`src/rtl/arbitro_serial.sv`:
```
// rtl/arbitro_serial.sv - round-robin slot arbiter feeding a parallel-load serializer
module arbitro_serial #(
    parameter int                   CANT_BITS = 10,
    parameter logic [CANT_BITS-1:0] IDLE_WORD = 10'b0101111100
) (
    input  logic                     clk,
    input  logic                     rstN,
    input  logic                     habilitar,
    input  logic [3:0]               req,
    input  logic [4*CANT_BITS-1:0]   datos,
    output logic [3:0]               ack,
    output logic [CANT_BITS-1:0]     palabra,
    output logic                     cargar,
    output logic                     valido,
    output logic [1:0]               idx,
    output logic [15:0]              palabrasEnviadas
);

    localparam int CW = (CANT_BITS > 1) ? $clog2(CANT_BITS) : 1;
    localparam logic [CW-1:0] C_ULTIMO = CW'(CANT_BITS - 1);

    typedef enum logic [1:0] {
        SINC  = 2'd0,
        LIBRE = 2'd1,
        DATOS = 2'd2
    } estado_t;

    estado_t              r_estado;
    estado_t              w_estado_sig;
    logic [CW-1:0]        r_cont;
    logic [CANT_BITS-1:0] r_palabra;
    logic [3:0]           r_ack;
    logic [1:0]           r_idx;
    logic [1:0]           r_ultimo_idx;
    logic [15:0]          r_enviadas;

    logic                 w_frontera;
    logic                 w_conceder;
    logic [1:0]           w_base;
    logic [7:0]           w_req_doble;
    logic [3:0]           w_req_rot;
    logic [1:0]           w_desplaz;
    logic [1:0]           w_ganador;

    // The last cycle of a slot is the only moment requests are looked at.
    assign w_frontera  = (r_cont == C_ULTIMO);
    assign w_conceder  = w_frontera & habilitar & (|req);

    // Round-robin: rotate req so the slot after the last winner sits at bit 0,
    // then take the lowest set bit and rotate the position back.
    assign w_base      = r_ultimo_idx + 2'd1;
    assign w_req_doble = {req, req};
    assign w_req_rot   = w_req_doble[w_base +: 4];

    // Priority pick on the rotated request vector.
    always_comb begin
        w_desplaz = 2'd0;
        if (w_req_rot[0]) begin
            w_desplaz = 2'd0;
        end else if (w_req_rot[1]) begin
            w_desplaz = 2'd1;
        end else if (w_req_rot[2]) begin
            w_desplaz = 2'd2;
        end else begin
            w_desplaz = 2'd3;
        end
    end

    assign w_ganador = w_base + w_desplaz;

    // State register.
    always_ff @(posedge clk or negedge rstN) begin
        if (!rstN) begin
            r_estado <= SINC;
        end else begin
            r_estado <= w_estado_sig;
        end
    end

    // Next state: SINC lasts one cycle; every slot boundary picks DATOS or LIBRE.
    always_comb begin
        w_estado_sig = r_estado;
        case (r_estado)
            SINC:    w_estado_sig = LIBRE;
            LIBRE:   w_estado_sig = LIBRE;
            DATOS:   w_estado_sig = DATOS;
            default: w_estado_sig = SINC;
        endcase
        if (w_frontera) begin
            w_estado_sig = w_conceder ? DATOS : LIBRE;
        end
    end

    // Slot counter, word register, grant pulse and grant bookkeeping.
    always_ff @(posedge clk or negedge rstN) begin
        if (!rstN) begin
            r_cont       <= '0;
            r_palabra    <= IDLE_WORD;
            r_ack        <= 4'd0;
            r_idx        <= 2'd0;
            r_ultimo_idx <= 2'd3;
            r_enviadas   <= 16'd0;
        end else begin
            r_ack <= 4'd0;
            if (w_frontera) begin
                r_cont <= '0;
                if (w_conceder) begin
                    r_palabra    <= datos[w_ganador*CANT_BITS +: CANT_BITS];
                    r_ack        <= 4'b0001 << w_ganador;
                    r_idx        <= w_ganador;
                    r_ultimo_idx <= w_ganador;
                    r_enviadas   <= r_enviadas + 16'd1;
                end else begin
                    r_palabra <= IDLE_WORD;
                end
            end else begin
                r_cont <= r_cont + CW'(1);
            end
        end
    end

    // The load strobe marks the first cycle of each slot; it is held low while
    // reset is asserted even though the counter already sits at zero.
    assign cargar           = rstN & (r_cont == '0);
    assign valido           = (r_estado == DATOS);
    assign palabra          = r_palabra;
    assign ack              = r_ack;
    assign idx              = r_idx;
    assign palabrasEnviadas = r_enviadas;

endmodule

```
`config.mk`:
```
export PLATFORM = ihp-sg13g2
export DESIGN_NAME = arbitro_serial
export DESIGN_NICKNAME = d
export VERILOG_FILES = /design/src/rtl/arbitro_serial.sv
export SDC_FILE = /design/constraint.sdc
export NUM_CORES = 1
export LEC_CHECK = 0
export BUFFER_PORTS_ARGS = -buffer_cell sg13g2_buf_2
export CAP_MARGIN = 10
export CELL_PAD_IN_SITES_DETAIL_PLACEMENT = 0
export CELL_PAD_IN_SITES_GLOBAL_PLACEMENT = 2
export CORE_ASPECT_RATIO = 0.9
export CORE_UTILIZATION = 30
export DETAILED_ROUTE_END_ITERATION = 10
export GPL_TIMING_DRIVEN = 0
export HOLD_SLACK_MARGIN = 0.08
export PLACE_DENSITY_LB_ADDON = 0.1
export SYNTH_ARGS = -nofsm -noshare
export SYNTH_HDL_FRONTEND = slang
export SYNTH_SLANG_ARGS = --single-unit
```
`constraint.sdc`:
```
create_clock -name clk -period 1.13 [get_ports clk]
set_input_delay 0.226 -clock clk [delete_from_list [all_inputs] [get_ports clk]]
set_output_delay 0.226 -clock clk [all_outputs]
set_load 0.005 [all_outputs]
```
# Word level (Yosys, flattened, before mapping)

Index checks and enable logic that the tools add are counted.

Bits of input ports: 47
Flip-flop bits (word level): 40
Word-level logic and storage cells: 36

Shift-type cells: 3
Multiply operators: 1
$add $sub $neg: 4
Multiplexer cells: 10
Equal/unequal tests: 3
Reductions and logical operators: 5
Bitwise gates (word level): 3

Operator list:

| operator                                                            | count |
|---|---|
| 40-bit by 7-bit variable part select with 10-bit output             | 1 |
| 16-bit by 1-bit adder with 16-bit output (second input constant)    | 1 |
| 4-bit two-way mux                                                   | 3 |
| 10-bit two-way mux                                                  | 1 |
| 2-bit two-way mux                                                   | 4 |
| 8-bit by 3-bit variable part select with 3-bit output               | 1 |
| 2-bit by 3-bit multiplier with 5-bit output (second input constant) | 1 |
| 4-bit by 1-bit adder with 4-bit output (second input constant)      | 1 |
| 4-bit == test (second input constant)                               | 1 |
| 4-bit zero test                                                     | 1 |
| 2-bit case mux with 2 select lines                                  | 1 |
| 4-bit OR reduction                                                  | 1 |
| 1-bit by 2-bit << shifter with 4-bit output (first input constant)  | 1 |
| 1-bit AND                                                           | 3 |
| 2-bit by 1-bit adder with 2-bit output (second input constant)      | 1 |
| 2-bit adder                                                         | 1 |
| 2-bit by 1-bit == test with 1-bit output (second input constant)    | 1 |
| 2-bit == test (second input constant)                               | 1 |
| 2-bit zero test                                                     | 1 |
| 2-bit AND reduction                                                 | 1 |
| 2-bit OR reduction                                                  | 1 |
| 1-bit two-way mux                                                   | 1 |

# Depth between registers and ports, before layout

Gate-level depths: netlist of run 1.

Word-level depth: 9
Gate-level depth with buffers: 8
Gate-level depth less buffers: 5

# Worst setup path before layout of run 1

OpenSTA, ideal clock, no wires.

Kind: register to register
Start point: register r_cont[0]
End point: register r_palabra[2], in the netlist palabra[2]
Path slack: -0.110 ns
Path buffers: 3
Cell stages (with the launch flop): 9
Data arrival time: 1.123 ns
Path through: dfrbpq_1 nor2b_2 buf_8 nand4_1 buf_4 or4_1 buf_4 a221oi_1 or3_1

Cells in the longest elaborated chain, start to end: 4

RTL lines:

| element                | RTL line | source |
|---|---|---|
| start, declared        | 30       | `logic [CW-1:0] r_cont;` |
| start signal, assigned | 117      | `r_cont <= r_cont + CW'(1);` |
| 4-bit == test *        | 46       | `assign w_frontera = (r_cont == C_ULTIMO);` |
| 1-bit AND (2 in a row) | 47       | `assign w_conceder = w_frontera & habilitar & (\|req);` |
| 10-bit two-way mux     | 107      | `if (w_conceder) begin` |
| end signal, assigned   | 108      | `r_palabra <= datos[w_ganador*CANT_BITS +: CANT_BITS];` |
| end, declared          | 31       | `logic [CANT_BITS-1:0] r_palabra;` |

Every way passes the cells marked *; elsewhere a longest branch is shown, timed or not.
A chain may end at the register's enable or synchronous reset.

# Final worst setup path of run 1

Start point: register r_cont[3]
End point: register r_palabra[6], in the netlist palabra[6]

The elaborated chain is that of the path after synthesis.

==> results of run 1 <==
[flip-flops by register name (all words and copies together), names as in the netlist]
signal,flops
ack,4
idx,2
palabra,10
palabrasEnviadas,16
r_cont,4
r_estado,2
r_ultimo_idx,2
[worst register-to-register path, stage delays in order, from the launching register on]
cell,delay [ns]
sg13g2_dfrbpq_2,0.20
sg13g2_nor2b_2,0.11
sg13g2_nand4_1,0.12
sg13g2_buf_4,0.12
sg13g2_buf_8,0.07
sg13g2_or4_1,0.17
sg13g2_buf_8,0.10
sg13g2_a221oi_1,0.10
sg13g2_or3_1,0.11
[synthesized netlist by cell type]
library cell and instances:
sg13g2_nor3_1 3, sg13g2_buf_8 1, sg13g2_buf_4 3, sg13g2_or2_1 3
sg13g2_or4_1 3, sg13g2_dfrbpq_1 40, sg13g2_nand4_1 24, sg13g2_nor2b_2 1
sg13g2_and3_1 1, sg13g2_nor2_1 7, sg13g2_xnor2_1 16, sg13g2_and4_1 3
sg13g2_mux2_1 7, sg13g2_or3_1 7, sg13g2_buf_1 13, sg13g2_and2_1 17
sg13g2_nand2b_1 2, sg13g2_a221oi_1 10, sg13g2_a22oi_1 1, sg13g2_nand2_1 23
sg13g2_buf_2 2, sg13g2_o21ai_1 27, sg13g2_a21o_1 3, sg13g2_nor3_2 1
sg13g2_a21oi_1 11, sg13g2_nand3_1 5, sg13g2_xor2_1 2, sg13g2_nor4_1 7
sg13g2_inv_1 11, sg13g2_nor2b_1 20
[power groups by stage]
stage               clock, W  sequential, W  combinational, W
finish              0.000707        0.00210           0.00105
global route        0.000792        0.00211           0.00116
CTS                 0.000720        0.00210          0.000846
detailed placement         0        0.00212          0.000761
global placement           0        0.00212          0.000721
floorplan                  0        0.00211          0.000430
[through the flow]
stage | TNS, ns | cells | total power, W | worst slack [ns]
2_1_floorplan | -0.0626 | 274 | 0.00254 | -0.0104
3_5_place_dp | -10.91 | 375 | 0.00288 | -0.424
4_1_cts | -2.39 | 403 | 0.00366 | -0.148
3_3_place_gp | -7.03 | 354 | 0.00284 | -0.363
6_report | -1.26 | 427 | 0.00386 | -0.0991
5_1_grt | -3.86 | 427 | 0.00406 | -0.176
[cells by family after synthesis]
group | after synthesis
flops | 40
buf+inv | 30
mux | 7
compound gates | 52
simple gates | 127
xor+xnor | 18
[layer usage]
layer   global-route usage [%]  vias to the layer above
Metal5                       0                        -
Metal4                       0                        0
Metal3                    11.7                       23
Metal2                    15.7                     1091
Metal1                       -                     1314
[repair_timing]
action | CTS | global route
gates resized for setup | 49 | 54
pin swaps | 17 | 29
setup endpoints to repair | 37 | 37
setup buffers | 14 | 27
[path summary, 6_finish.rpt]
path / startpoint / to / cells after the start
max in group asynchronous: rstN / r_estado[0]$_DFF_PN0_ / 3
worst min register to register: palabrasEnviadas[15]$_DFFE_PN0P_ / palabrasEnviadas[15]$_DFFE_PN0P_ / 1
worst min-delay path: datos[7] / palabra[7]$_DFFE_PN0P_ / 3
worst max register to register: r_cont[3]$_DFF_PN0_ / palabra[6]$_DFFE_PN1P_ / 8
min in group asynchronous: rstN / palabra[3]$_DFFE_PN1P_ / 2
worst max-delay path: r_cont[3]$_DFF_PN0_ / palabra[6]$_DFFE_PN1P_ / 8
[area by class of cell]
class / count / area [um2]
plain buffers: 17 / 229
clock buffers: 16 / 181
fillers: 872 / 7540
inverters: 11 / 61.7
multi-input cells: 204 / 2310
flip-flops and latches: 40 / 1970
repair buffers: 139 / 1550
==> Implementation_results.wiki, run 1 <==
{| class="wikitable"
! Metric !! Value
|-
| Critical Setup Path Class || register to register
|-
| Clock slew seen by the registers of the worst setup and hold paths || 0.04 ns
|-
| Number of H-tree branching levels || 3
|-
| Via total after detailed routing || 2428
|-
| Clock buffers created by TritonCTS || 9
|-
| Status || finished, violations left
|-
| Final net count || 469
|-
| Placed instance area || 5240 um2
|-
| Arrival @ worst endpoint || 1.34 ns
|-
| Final critical path time including I/O delays and setup || 1.23 ns
|-
| Top library cells by usage in the layout, fill and taps aside || 92 x sg13g2_buf_2, 42 x sg13g2_buf_1, 36 x sg13g2_dfrbpq_1, 27 x sg13g2_o21ai_1, 24 x sg13g2_nand4_1
|-
| I/O pin count || 81
|-
| Fraction of synthesized cell area taken by the top area cell type || 45.0%
|-
| Final Hold Violating Endpoints || 0
|-
| Compound-Gate Fraction of Synth Area || 12.4%
|-
| Power Dens Cells || 613 nW/um2
|-
| Pins Over Slew Limit || 0
|-
| Cells taking the most area after synthesis || sg13g2_dfrbpq_1 45%, sg13g2_nand4_1 6.0%, sg13g2_o21ai_1 5.6%
|-
| Library cell appearing most often on the critical path || sg13g2_buf_8
|-
| Iteration-0 DRC Markers || 131
|-
| Count of unique library cells instantiated by Yosys || 30
|-
| Worst Path Buf+Inv || 3
|-
| Number of maximum-capacitance constraint violations || 0
|-
| Number of design rule violations left after detail routing || 0
|-
| CP Launch Type || register
|-
| Flip-flop and latch count after synthesis || 40
|-
| Overflow left after global routing || 0
|-
| All-Layer GR Usage || 6.75%
|-
| Largest net degree at the start of global routing || 9
|-
| Setup crit end kind || register
|-
| Hold Buf Count CTS || 0
|-
| Highest routing layer actually used || Metal4
|-
| Internal power component || 0.00299 W
|-
| Family with the most delay on the worst path || simple AND/OR/NAND/NOR gates
|-
| Clk Latency, worst-skew pair || 0.23 ns
|-
| Crit share post-route || 109%
|-
| Global placer's final weighted congestion || 0.515
|-
| Comb power frac || 27.3%
|-
| Cell Chain, Critical Path || nor2b_2, nand4_1, buf_4, buf_8, or4_1, buf_8, a221oi_1, or3_1
|-
| Antenna-violating nets left || 0
|-
| Share of total power consumed by net switching || 22.7%
|-
| Share of the yosys chip area belonging to registers || 45.0%
|-
| Area growth from synthesis to layout || 44.8%
|-
| Peak supply drop || 0.00812 V
|-
| RSZ-0062 raised after global routing || true
|-
| Final setup violation count || 26
|-
| First-pass GRT wire length || 18000 um
|-
| First drt pass iteration count || 4
|-
| Maximum fanout encountered on the critical timing path || 7
|-
| Final setup margin || -0.0991 ns
|-
| Largest area contributor in the netlist || sg13g2_dfrbpq_1
|-
| Headroom to the max-slew limit || 89.3%
|-
| Failing checks || negative setup slack
|-
| Data required time of the critical path || 1.24 ns
|-
| Floorplan core area || 13800 um2
|-
| Most common library cell in the layout ignoring fill and taps || sg13g2_buf_2
|-
| Synthesized-area fraction occupied by xor and xnor cells || 6.00%
|-
| Critical Path Max Stage Delay || 0.20 ns
|-
| Leakage power || 508 nW
|-
| Amount of wire on Metal3 after detailed routing || 5690 um
|-
| Max Freq || 814 MHz
|-
| Ys Warns || 1
|-
| Pins over their fanout limit || 0
|-
| Chip width || 162 um
|-
| Via count of the first global-routing pass || 2653
|-
| Die ar. || 24200 um2
|-
| Port buffer count || 80
|-
| Routed wl Metal4 || 82 um
|-
| Mean routed wirelength per cell || 28.3 um
|-
| Slowest CP cell || sg13g2_dfrbpq_2
|-
| Total wirelength of the detailed-routed design || 12100 um
|-
| Number of instances in the synthesized netlist || 274
|-
| Routed via count divided by cell count || 5.69
|-
| Least-Margin Pin Slew || 0.269 ns
|-
| Multiplexer share of the synthesized area || 2.92%
|-
| Final hold slack || 0.258 ns
|-
| Clock tree from TritonCTS || built
|-
| Worst Skew || 0.00327 ns
|-
| Combinational family with the most area after synthesis || simple AND/OR/NAND/NOR gates
|-
| Final core utilization || 45.5%
|-
| Final instance area || 6300 um2
|-
| Min-delay worst type || input pin to register
|-
| Simple-gate portion of the synthesized area || 28.2%
|-
| Root Buffer Master || sg13g2_buf_4
|-
| Layout cell share with drive strength beyond 1 || 38.6%
|-
| Number of antenna violations at the first check in global routing || 0
|-
| Proportion of power drawn by flip-flops and latches || 54.4%
|-
| Post-Syn Area || 4350 um2
|-
| Register-to-register setup slack || -0.1 ns
|-
| Total half-perimeter wirelength after legalization and detailed placement || 9080 um
|-
| Tap cell count || 0
|-
| Starting Density || 31.5%
|-
| Final antenna diode count || 0
|-
| Max Buffers Root-to-Sink || 2
|-
| Metal2 routed wirelength after detailed routing || 6330 um
|-
| Post-synthesis area per instance || 15.9 um2
|-
| P_sw || 0.000876 W
|-
| Syn Nets || 321
|-
| Num rows || 29
|-
| Vert. Die Dim || 149 um
|-
| Number of sinks driven by the clock tree || 40
|-
| Relative contribution of the clock network to total power || 18.3%
|}
Note: power is estimated with default switching activity, not from simulation.
==> run 2: changes to the inputs <==
--- a/config.mk
+++ b/config.mk
@@ -5,12 +5,13 @@
 export SDC_FILE = /design/constraint.sdc
 export NUM_CORES = 1
 export LEC_CHECK = 0
+export ABC_CLOCK_PERIOD_IN_PS = 1150
 export BUFFER_PORTS_ARGS = -buffer_cell sg13g2_buf_2
 export CAP_MARGIN = 10
 export CELL_PAD_IN_SITES_DETAIL_PLACEMENT = 0
 export CELL_PAD_IN_SITES_GLOBAL_PLACEMENT = 2
 export CORE_ASPECT_RATIO = 0.9
-export CORE_UTILIZATION = 30
+export CORE_UTILIZATION = 33
 export DETAILED_ROUTE_END_ITERATION = 10
 export GPL_TIMING_DRIVEN = 0
 export HOLD_SLACK_MARGIN = 0.08
==> constraint.sdc (replaced) <==
create_clock -name clk -period 1.15 [get_ports clk]
set_input_delay 0.23 -clock clk [delete_from_list [all_inputs] [get_ports clk]]
set_output_delay 0.23 -clock clk [all_outputs]
set_load 0.005 [all_outputs]
==> run 2 against run 1 <==
Compared with the run above: the run still ends with negative setup slack unresolved; sequential share of layout area grew 1.1 points; design area is 3.0% lower; worst hold slack worse by 0.0047 ns; via count is 1.7% lower; clock-buffer cell count did not move; fmax is 0.21% higher; critical path type unchanged; largest cell class unchanged; highest routed layer unchanged.
==> Implementation_results.wiki, run 2 (same netlist as run 1, synthesis figures left out) <==
{| class="wikitable"
! Metric !! Value
|-
| Status || finished, violations left
|-
| Failing checks || negative setup slack
|-
| Slowest CP cell || sg13g2_dfrbpq_1
|-
| Power Dens Cells || 613 nW/um2 (about the same)
|-
| Total wirelength of the detailed-routed design || 11700 um (-3.6%)
|-
| Iteration-0 DRC Markers || 136 (+3.8%)
|-
| Number of sinks driven by the clock tree || 40 (unchanged)
|-
| Path depth of the worst reg2reg path || 8 (unchanged)
|-
| Clock buffers created by TritonCTS || 9 (unchanged)
|-
| Hold-critical path depth || 3 (unchanged)
|-
| Post-route total power || 0.00375 W (-3.0%)
|-
| Leakage power || 453 nW (-11%)
|-
| Antenna-violating nets left || 0 (unchanged)
|-
| Beginning of the worst register-to-register path || r_ultimo_idx[0]$_DFFE_PN1P_
|-
| Final setup violation count || 8 (-69%)
|-
| Min-Delay Startpoint || datos[1]
|-
| Headroom to the max-slew limit || 90.1% (+0.78 points)
|-
| Most common library cell in the layout ignoring fill and taps || sg13g2_buf_2
|-
| Number of H-tree branching levels || 3 (unchanged)
|-
| Maximum fanout encountered on the critical timing path || 8 (+1)
|-
| Library cell appearing most often on the critical path || sg13g2_buf_8
|-
| Starting Density || 34.1% (+2.7 points)
|-
| First-pass GRT wire length || 17800 um (-1.0%)
|-
| Crit share post-route || 107% (-2.1 points)
|-
| Critical Setup Path Class || register to register
|-
| All-Layer GR Usage || 7.20% (+0.45 points)
|-
| Clock tree from TritonCTS || built
|-
| RSZ-0062 raised after global routing || true
|-
| Via count of the first global-routing pass || 2605 (-1.8%)
|-
| Routed via count divided by cell count || 5.74 (+0.87%)
|-
| Port buffer count || 80 (unchanged)
|-
| Final setup margin || -0.0765 ns (+0.0226 ns)
|-
| Data required time of the critical path || 1.27 ns (+0.03 ns)
|-
| Die ar. || 22500 um2 (-7.1%)
|-
| Endpoint, Worst Hold || palabra[1]$_DFFE_PN0P_
|-
| Clk Latency, worst-skew pair || 0.23 ns (about the same)
|-
| Vert. Die Dim || 144 um (-3.6%)
|-
| I/O pin count || 81 (unchanged)
|-
| Chip width || 156 um (-3.6%)
|-
| Largest net degree at the start of global routing || 9 (unchanged)
|-
| Overflow left after global routing || 0 (unchanged)
|-
| Layout cell share with drive strength beyond 1 || 38.5% (-0.18 points)
|-
| Setup crit end kind || register
|-
| Final net count || 458 (-2.3%)
|-
| Root Buffer Master || sg13g2_buf_4
|-
| Num rows || 28 (-3.4%)
|-
| Arrival @ worst endpoint || 1.34 ns (about the same)
|-
| Number of maximum-capacitance constraint violations || 0 (unchanged)
|-
| Peak supply drop || 0.0167 V (+110%)
|-
| Number of design rule violations left after detail routing || 0 (unchanged)
|-
| Final Hold Violating Endpoints || 0 (unchanged)
|-
| Worst Skew || 0.00622 ns (+0.00295 ns)
|-
| Area growth from synthesis to layout || 40.4%
|-
| Register-to-register setup slack || -0.08 ns (+0.02 ns)
|-
| Min-delay worst type || input pin to register
|-
| Final core utilization || 47.9% (+2.4 points)
|-
| Family with the most delay on the worst path || compound AO/OA/AOI/OAI gates
|-
| Reg-to-Reg End || palabra[4]$_DFFE_PN1P_
|-
| First drt pass iteration count || 4 (unchanged)
|-
| Pins Over Slew Limit || 0 (unchanged)
|-
| Final antenna diode count || 0 (unchanged)
|-
| Critical Path Max Stage Delay || 0.19 ns (about the same)
|-
| Max reg flops || 16 (unchanged)
|-
| Tap cell count || 0 (unchanged)
|-
| Number of antenna violations at the first check in global routing || 0 (unchanged)
|-
| CP Launch Type || register
|-
| Hold Buf Count CTS || 0 (unchanged)
|-
| Worst Path Buf+Inv || 3 (unchanged)
|-
| Via total after detailed routing || 2386 (-1.7%)
|-
| Top library cells by usage in the layout, fill and taps aside || 93 x sg13g2_buf_2, 33 x sg13g2_dfrbpq_1, 32 x sg13g2_buf_1, 27 x sg13g2_o21ai_1, 24 x sg13g2_nand4_1
|-
| Max Buffers Root-to-Sink || 2 (unchanged)
|-
| Final critical path time including I/O delays and setup || 1.23 ns (-0.00261 ns)
|-
| Final hold slack || 0.254 ns (-0.00474 ns)
|-
| Max Freq || 815 MHz (+0.21%)
|-
| Global placer's final weighted congestion || 0.524 (+1.7%)
|-
| Pins over their fanout limit || 0 (unchanged)
|-
| Clock slew seen by the registers of the worst setup and hold paths || 0.05 ns (about the same)
|-
| Cell Chain, Critical Path || buf_8, mux2_1, o21ai_1, nand2_2, buf_8, buf_4, a221oi_1, or3_1
|-
| Floorplan core area || 12800 um2 (-7.9%)
|-
| Fill cell count || 780 (-11%)
|-
| Mean routed wirelength per cell || 28.0 um (-1.0%)
|-
| Least-Margin Pin Slew || 0.249 ns (-0.0196 ns)
|-
| Total half-perimeter wirelength after legalization and detailed placement || 9010 um (-0.84%)
|}
[run 2: area by class of cell]
type                       count  area, um2  area share [%]
multi-input combinational    204       2290            37.5
sequential                    40       1970            32.3
timing repair buffer         128       1370            22.4
buffer                        17        240            3.92
clock buffer                  16        181            2.97
inverter                      11       59.9           0.980
[run 2: repair_timing]
| item | CTS | global route |
|---|---|---|
| endpoints found under the hold margin | 0 | 0 |
| setup buffers | 17 | 14 |
| setup endpoints to repair | 37 | 31 |
| resized for setup | 56 | 40 |
| pin swaps | 20 | 33 |
[run 2: per-layer routing]
layer   up-vias  wire length, um  GRT usage, %
Metal4        0               68             0
Metal3       15             5650          12.4
Metal1     1291                -             -
Metal2     1080             5950          17.0
Metal5        -                0             0
[run 2: per-stage QoR]
step                      cell area (um2)  setup TNS [ns]  setup WS [ns]  instances
after detailed placement             5240          -11.25         -0.399        375
after floorplan                      4360               0        0.00956        274
after global routing                 6110           -1.15         -0.146        416
final                                6110          -0.445        -0.0765        416
after global placement               5090           -5.89         -0.311        354
after CTS                            5800          -0.611        -0.0902        405
[run 2: worst max-delay path by stage]
stage | startpoint | slack [ns] | to | cells past startpoint
after CTS | r_cont[0]$_DFF_PN0_ | -0.09 | palabra[4]$_DFFE_PN1P_ | 8
after detailed placement | req[3] | -0.40 | palabra[6]$_DFFE_PN1P_ | 8
final | r_ultimo_idx[0]$_DFFE_PN1P_ | -0.08 | palabra[4]$_DFFE_PN1P_ | 8
after floorplan | r_cont[0]$_DFF_PN0_ | 0.01 | palabra[2]$_DFFE_PN1P_ | 8
after global routing | r_ultimo_idx[0]$_DFFE_PN1P_ | -0.15 | palabra[7]$_DFFE_PN0P_ | 8
after global placement | req[1] | -0.31 | palabra[6]$_DFFE_PN1P_ | 7
[run 2: tightest hold or removal path, cell delays in order]
cell and delay, ns:
sg13g2_buf_2 0.05, sg13g2_a221oi_1 0.07, sg13g2_o21ai_1 0.07
[run 2: where the power goes]
part	switching, W	internal, W
sequential	0.0000429	0.00203
clock	0.000340	0.000355
combinational	0.000466	0.000516
total	0.000849	0.00290
==> run 3: changes to the inputs <==
--- a/config.mk
+++ b/config.mk
@@ -11,6 +11,7 @@
 export CELL_PAD_IN_SITES_DETAIL_PLACEMENT = 0
 export CELL_PAD_IN_SITES_GLOBAL_PLACEMENT = 2
 export CORE_ASPECT_RATIO = 0.9
+export CORE_MARGIN = 22
 export CORE_UTILIZATION = 33
 export DETAILED_ROUTE_END_ITERATION = 10
 export GPL_TIMING_DRIVEN = 0
==> run 3 against run 2 <==
Compared with the run above: the run still ends with negative setup slack unresolved; first-iteration DRC count shrank 37%; via count shrank 1.3%; non-clock buffer count shrank 4; register-to-register slack gained 0.02 ns; sequential power is essentially flat; clock power shrank 1%; critical path depth is the same; worst hold slack gained 0.0094 ns; global-route usage shrank 0.79 points; critical endpoint is now palabra[5]$_DFFE_PN1P_.
==> Implementation_results.wiki, run 3 (same netlist as run 1, synthesis figures left out) <==
{| class="wikitable"
! Metric !! Value
|-
| Critical Setup Path Class || register to register
|-
| Metal4 GRT Util || 0% (unchanged)
|-
| Layout cell share with drive strength beyond 1 || 36.7% (-1.8 points)
|-
| Headroom to the max-slew limit || 90.4% (+0.36 points)
|-
| Via total after detailed routing || 2354 (-1.3%)
|-
| Least-Margin Pin Slew || 0.240 ns (-0.00898 ns)
|-
| Number of H-tree branching levels || 3 (unchanged)
|-
| Final hold slack || 0.263 ns (+0.00937 ns)
|-
| Mean routed wirelength per cell || 29.0 um (+3.6%)
|-
| Metal3 track utilization from global routing || 11.4% (-1.0 points)
|-
| Die ar. || 25200 um2 (+12%)
|-
| Final Hold Violating Endpoints || 0 (unchanged)
|-
| Max Freq || 831 MHz (+1.9%)
|-
| First drt pass iteration count || 4 (unchanged)
|-
| Family with the most delay on the worst path || simple AND/OR/NAND/NOR gates
|-
| Arrival @ worst endpoint || 1.32 ns (-0.02 ns)
|-
| Tap cell count || 0 (unchanged)
|-
| Number of maximum-capacitance constraint violations || 0 (unchanged)
|-
| Final setup violation count || 10 (+2)
|-
| Port buffer count || 80 (unchanged)
|-
| Worst Skew || 0.00724 ns (+0.00101 ns)
|-
| Antenna-violating nets left || 0 (unchanged)
|-
| Worst Path Buf+Inv || 3 (unchanged)
|-
| Slowest CP cell || sg13g2_dfrbpq_2
|-
| Cell Chain, Critical Path || buf_1, nand2_2, a21oi_2, nor3_2, buf_2, buf_4, nor4_1, or3_1
|-
| Root Buffer Master || sg13g2_buf_4
|-
| Placed Cells incl. Taps || 375 (unchanged)
|-
| Failing checks || negative setup slack
|-
| GR peak layer || Metal2
|-
| Total half-perimeter wirelength after legalization and detailed placement || 9480 um (+5.3%)
|-
| Routed wl Metal4 || 82 um (+21%)
|-
| Max reg flops || 16 (unchanged)
|-
| Top library cells by usage in the layout, fill and taps aside || 89 x sg13g2_buf_2, 35 x sg13g2_dfrbpq_1, 31 x sg13g2_buf_1, 27 x sg13g2_o21ai_1, 24 x sg13g2_nand4_1
|-
| Final setup margin || -0.0531 ns (+0.0234 ns)
|-
| Number of design rule violations left after detail routing || 0 (unchanged)
|-
| All-Layer GR Usage || 6.41% (-0.79 points)
|-
| Status || finished, violations left
|-
| Final core utilization || 47.3% (-0.64 points)
|-
| Global placer's final weighted congestion || 0.508 (-3.2%)
|-
| Most common library cell in the layout ignoring fill and taps || sg13g2_buf_2
|-
| Clock tree from TritonCTS || built
|-
| Final antenna diode count || 0 (unchanged)
|-
| Pins Over Slew Limit || 0 (unchanged)
|-
| Chip width || 165 um (+5.8%)
|-
| Overflow left after global routing || 0 (unchanged)
|-
| Num rows || 28 (unchanged)
|-
| Setup total negative slack || -0.299 ns (+0.146 ns)
|-
| RSZ-0062 raised after global routing || true
|-
| Total wirelength of the detailed-routed design || 12000 um (+2.6%)
|-
| Starting Density || 34.0% (-0.14 points)
|-
| Peak supply drop || 0.0142 V (-15%)
|-
| Area growth from synthesis to layout || 39.1%
|-
| Setup crit end kind || register
|-
| Metal2 routed wirelength after detailed routing || 6160 um (+3.6%)
|-
| Metal2 Usage GRT || 14.6% (-2.4 points)
|-
| Leakage power || 456 nW (+0.73%)
|-
| Final net count || 454 (-0.87%)
|-
| CP Launch Type || register
|-
| Iteration-0 DRC Markers || 86 (-37%)
|-
| Pins over their fanout limit || 0 (unchanged)
|-
| Number of antenna violations at the first check in global routing || 0 (unchanged)
|-
| Min-delay worst type || input pin to register
|-
| Maximum fanout encountered on the critical timing path || 8 (unchanged)
|-
| Data required time of the critical path || 1.27 ns (about the same)
|-
| Amount of wire on Metal3 after detailed routing || 5720 um (+1.3%)
|-
| Clock slew seen by the registers of the worst setup and hold paths || 0.05 ns (about the same)
|-
| Final cell count without fillers || 412 (-0.96%)
|-
| Vert. Die Dim || 153 um (+6.3%)
|-
| Crit share post-route || 105% (-2.0 points)
|-
| Via count of the first global-routing pass || 2652 (+1.8%)
|-
| Clk Latency, worst-skew pair || 0.23 ns (about the same)
|-
| Number of sinks driven by the clock tree || 40 (unchanged)
|-
| Critical Path Max Stage Delay || 0.22 ns (+0.03 ns)
|-
| Max Buffers Root-to-Sink || 2 (unchanged)
|-
| Power Dens Cells || 616 nW/um2 (+0.43%)
|-
| Largest net degree at the start of global routing || 9 (unchanged)
|-
| Post-route total power || 0.00373 W (-0.53%)
|-
| Clock buffers created by TritonCTS || 9 (unchanged)
|-
| Final critical path time including I/O delays and setup || 1.20 ns (-0.0234 ns)
|-
| First-pass GRT wire length || 17800 um (about the same)
|-
| Hold Buf Count CTS || 0 (unchanged)
|-
| I/O pin count || 81 (unchanged)
|-
| Floorplan core area || 12800 um2 (+0.40%)
|-
| Routed via count divided by cell count || 5.71 (-0.38%)
|}
==> run 3: changes by cell type in the layout (fill, tap and decap cells not counted), sizes merged <==
| cell | change |
|---|---|
| buf | -4 |
==> run 3: through the flow <==
step | cell area [um2] | worst slack [ns]
final | 6050 | -0.0531
after global routing | 6050 | -0.137
after floorplan | 4360 | 0.00956
after detailed placement | 5240 | -0.456
after global placement | 5090 | -0.347
after CTS | 5740 | -0.0962
==> run 3: routing by layer <==
layer   up-vias  part of all wire (%)
Metal5        -                     0
Metal1     1285                     -
Metal2     1050                    51
Metal3       19                    48
Metal4        0                  0.69
==> run 3: area by class of cell <==
type                            count  area (um2)
Buffer                             15         207
Clock buffer                       16         181
Fill cell                         805        6750
Inverter                           11        65.3
Multi-Input combinational cell    204        2250
Sequential cell                    40        1970
Timing Repair Buffer              126        1380
==> run 3: final timing paths <==
check	slack (ns)	to	from	cells after the start
worst max-delay path	-0.05	palabra[5]$_DFFE_PN1P_	r_ultimo_idx[0]$_DFFE_PN1P_	8
worst min register to register	0.27	r_estado[0]$_DFF_PN0_	r_estado[1]$_DFF_PN0_	1
min in group asynchronous	0.31	palabra[6]$_DFFE_PN1P_	rstN	2
worst max register to register	-0.05	palabra[5]$_DFFE_PN1P_	r_ultimo_idx[0]$_DFFE_PN1P_	8
worst min-delay path	0.26	palabra[1]$_DFFE_PN0P_	datos[1]	3
max in group asynchronous	0.50	palabrasEnviadas[6]$_DFFE_PN0P_	rstN	3
==> run 3: report_power, final <==
| part | total [W] | switching [W] | internal [W] |
|---|---|---|---|
| Combinational | 0.000965 | 0.000457 | 0.000508 |
| Sequential | 0.00207 | 0.0000490 | 0.00202 |
| Clock | 0.000689 | 0.000334 | 0.000355 |
==> run 3: timing repair <==
action,CTS,global route
gates resized for setup,51,43
endpoints found under the setup margin,37,31
pin swaps,18,25
setup buffers,15,13
==> run 3: worst reg2reg max path, stage delays in order (launching register included) <==
cell             delay [ns]
sg13g2_dfrbpq_2        0.22
sg13g2_buf_1           0.10
sg13g2_nand2_2         0.09
sg13g2_a21oi_2         0.11
sg13g2_nor3_2          0.05
sg13g2_buf_2           0.10
sg13g2_buf_4           0.11
sg13g2_nor4_1          0.18
sg13g2_or3_1           0.12
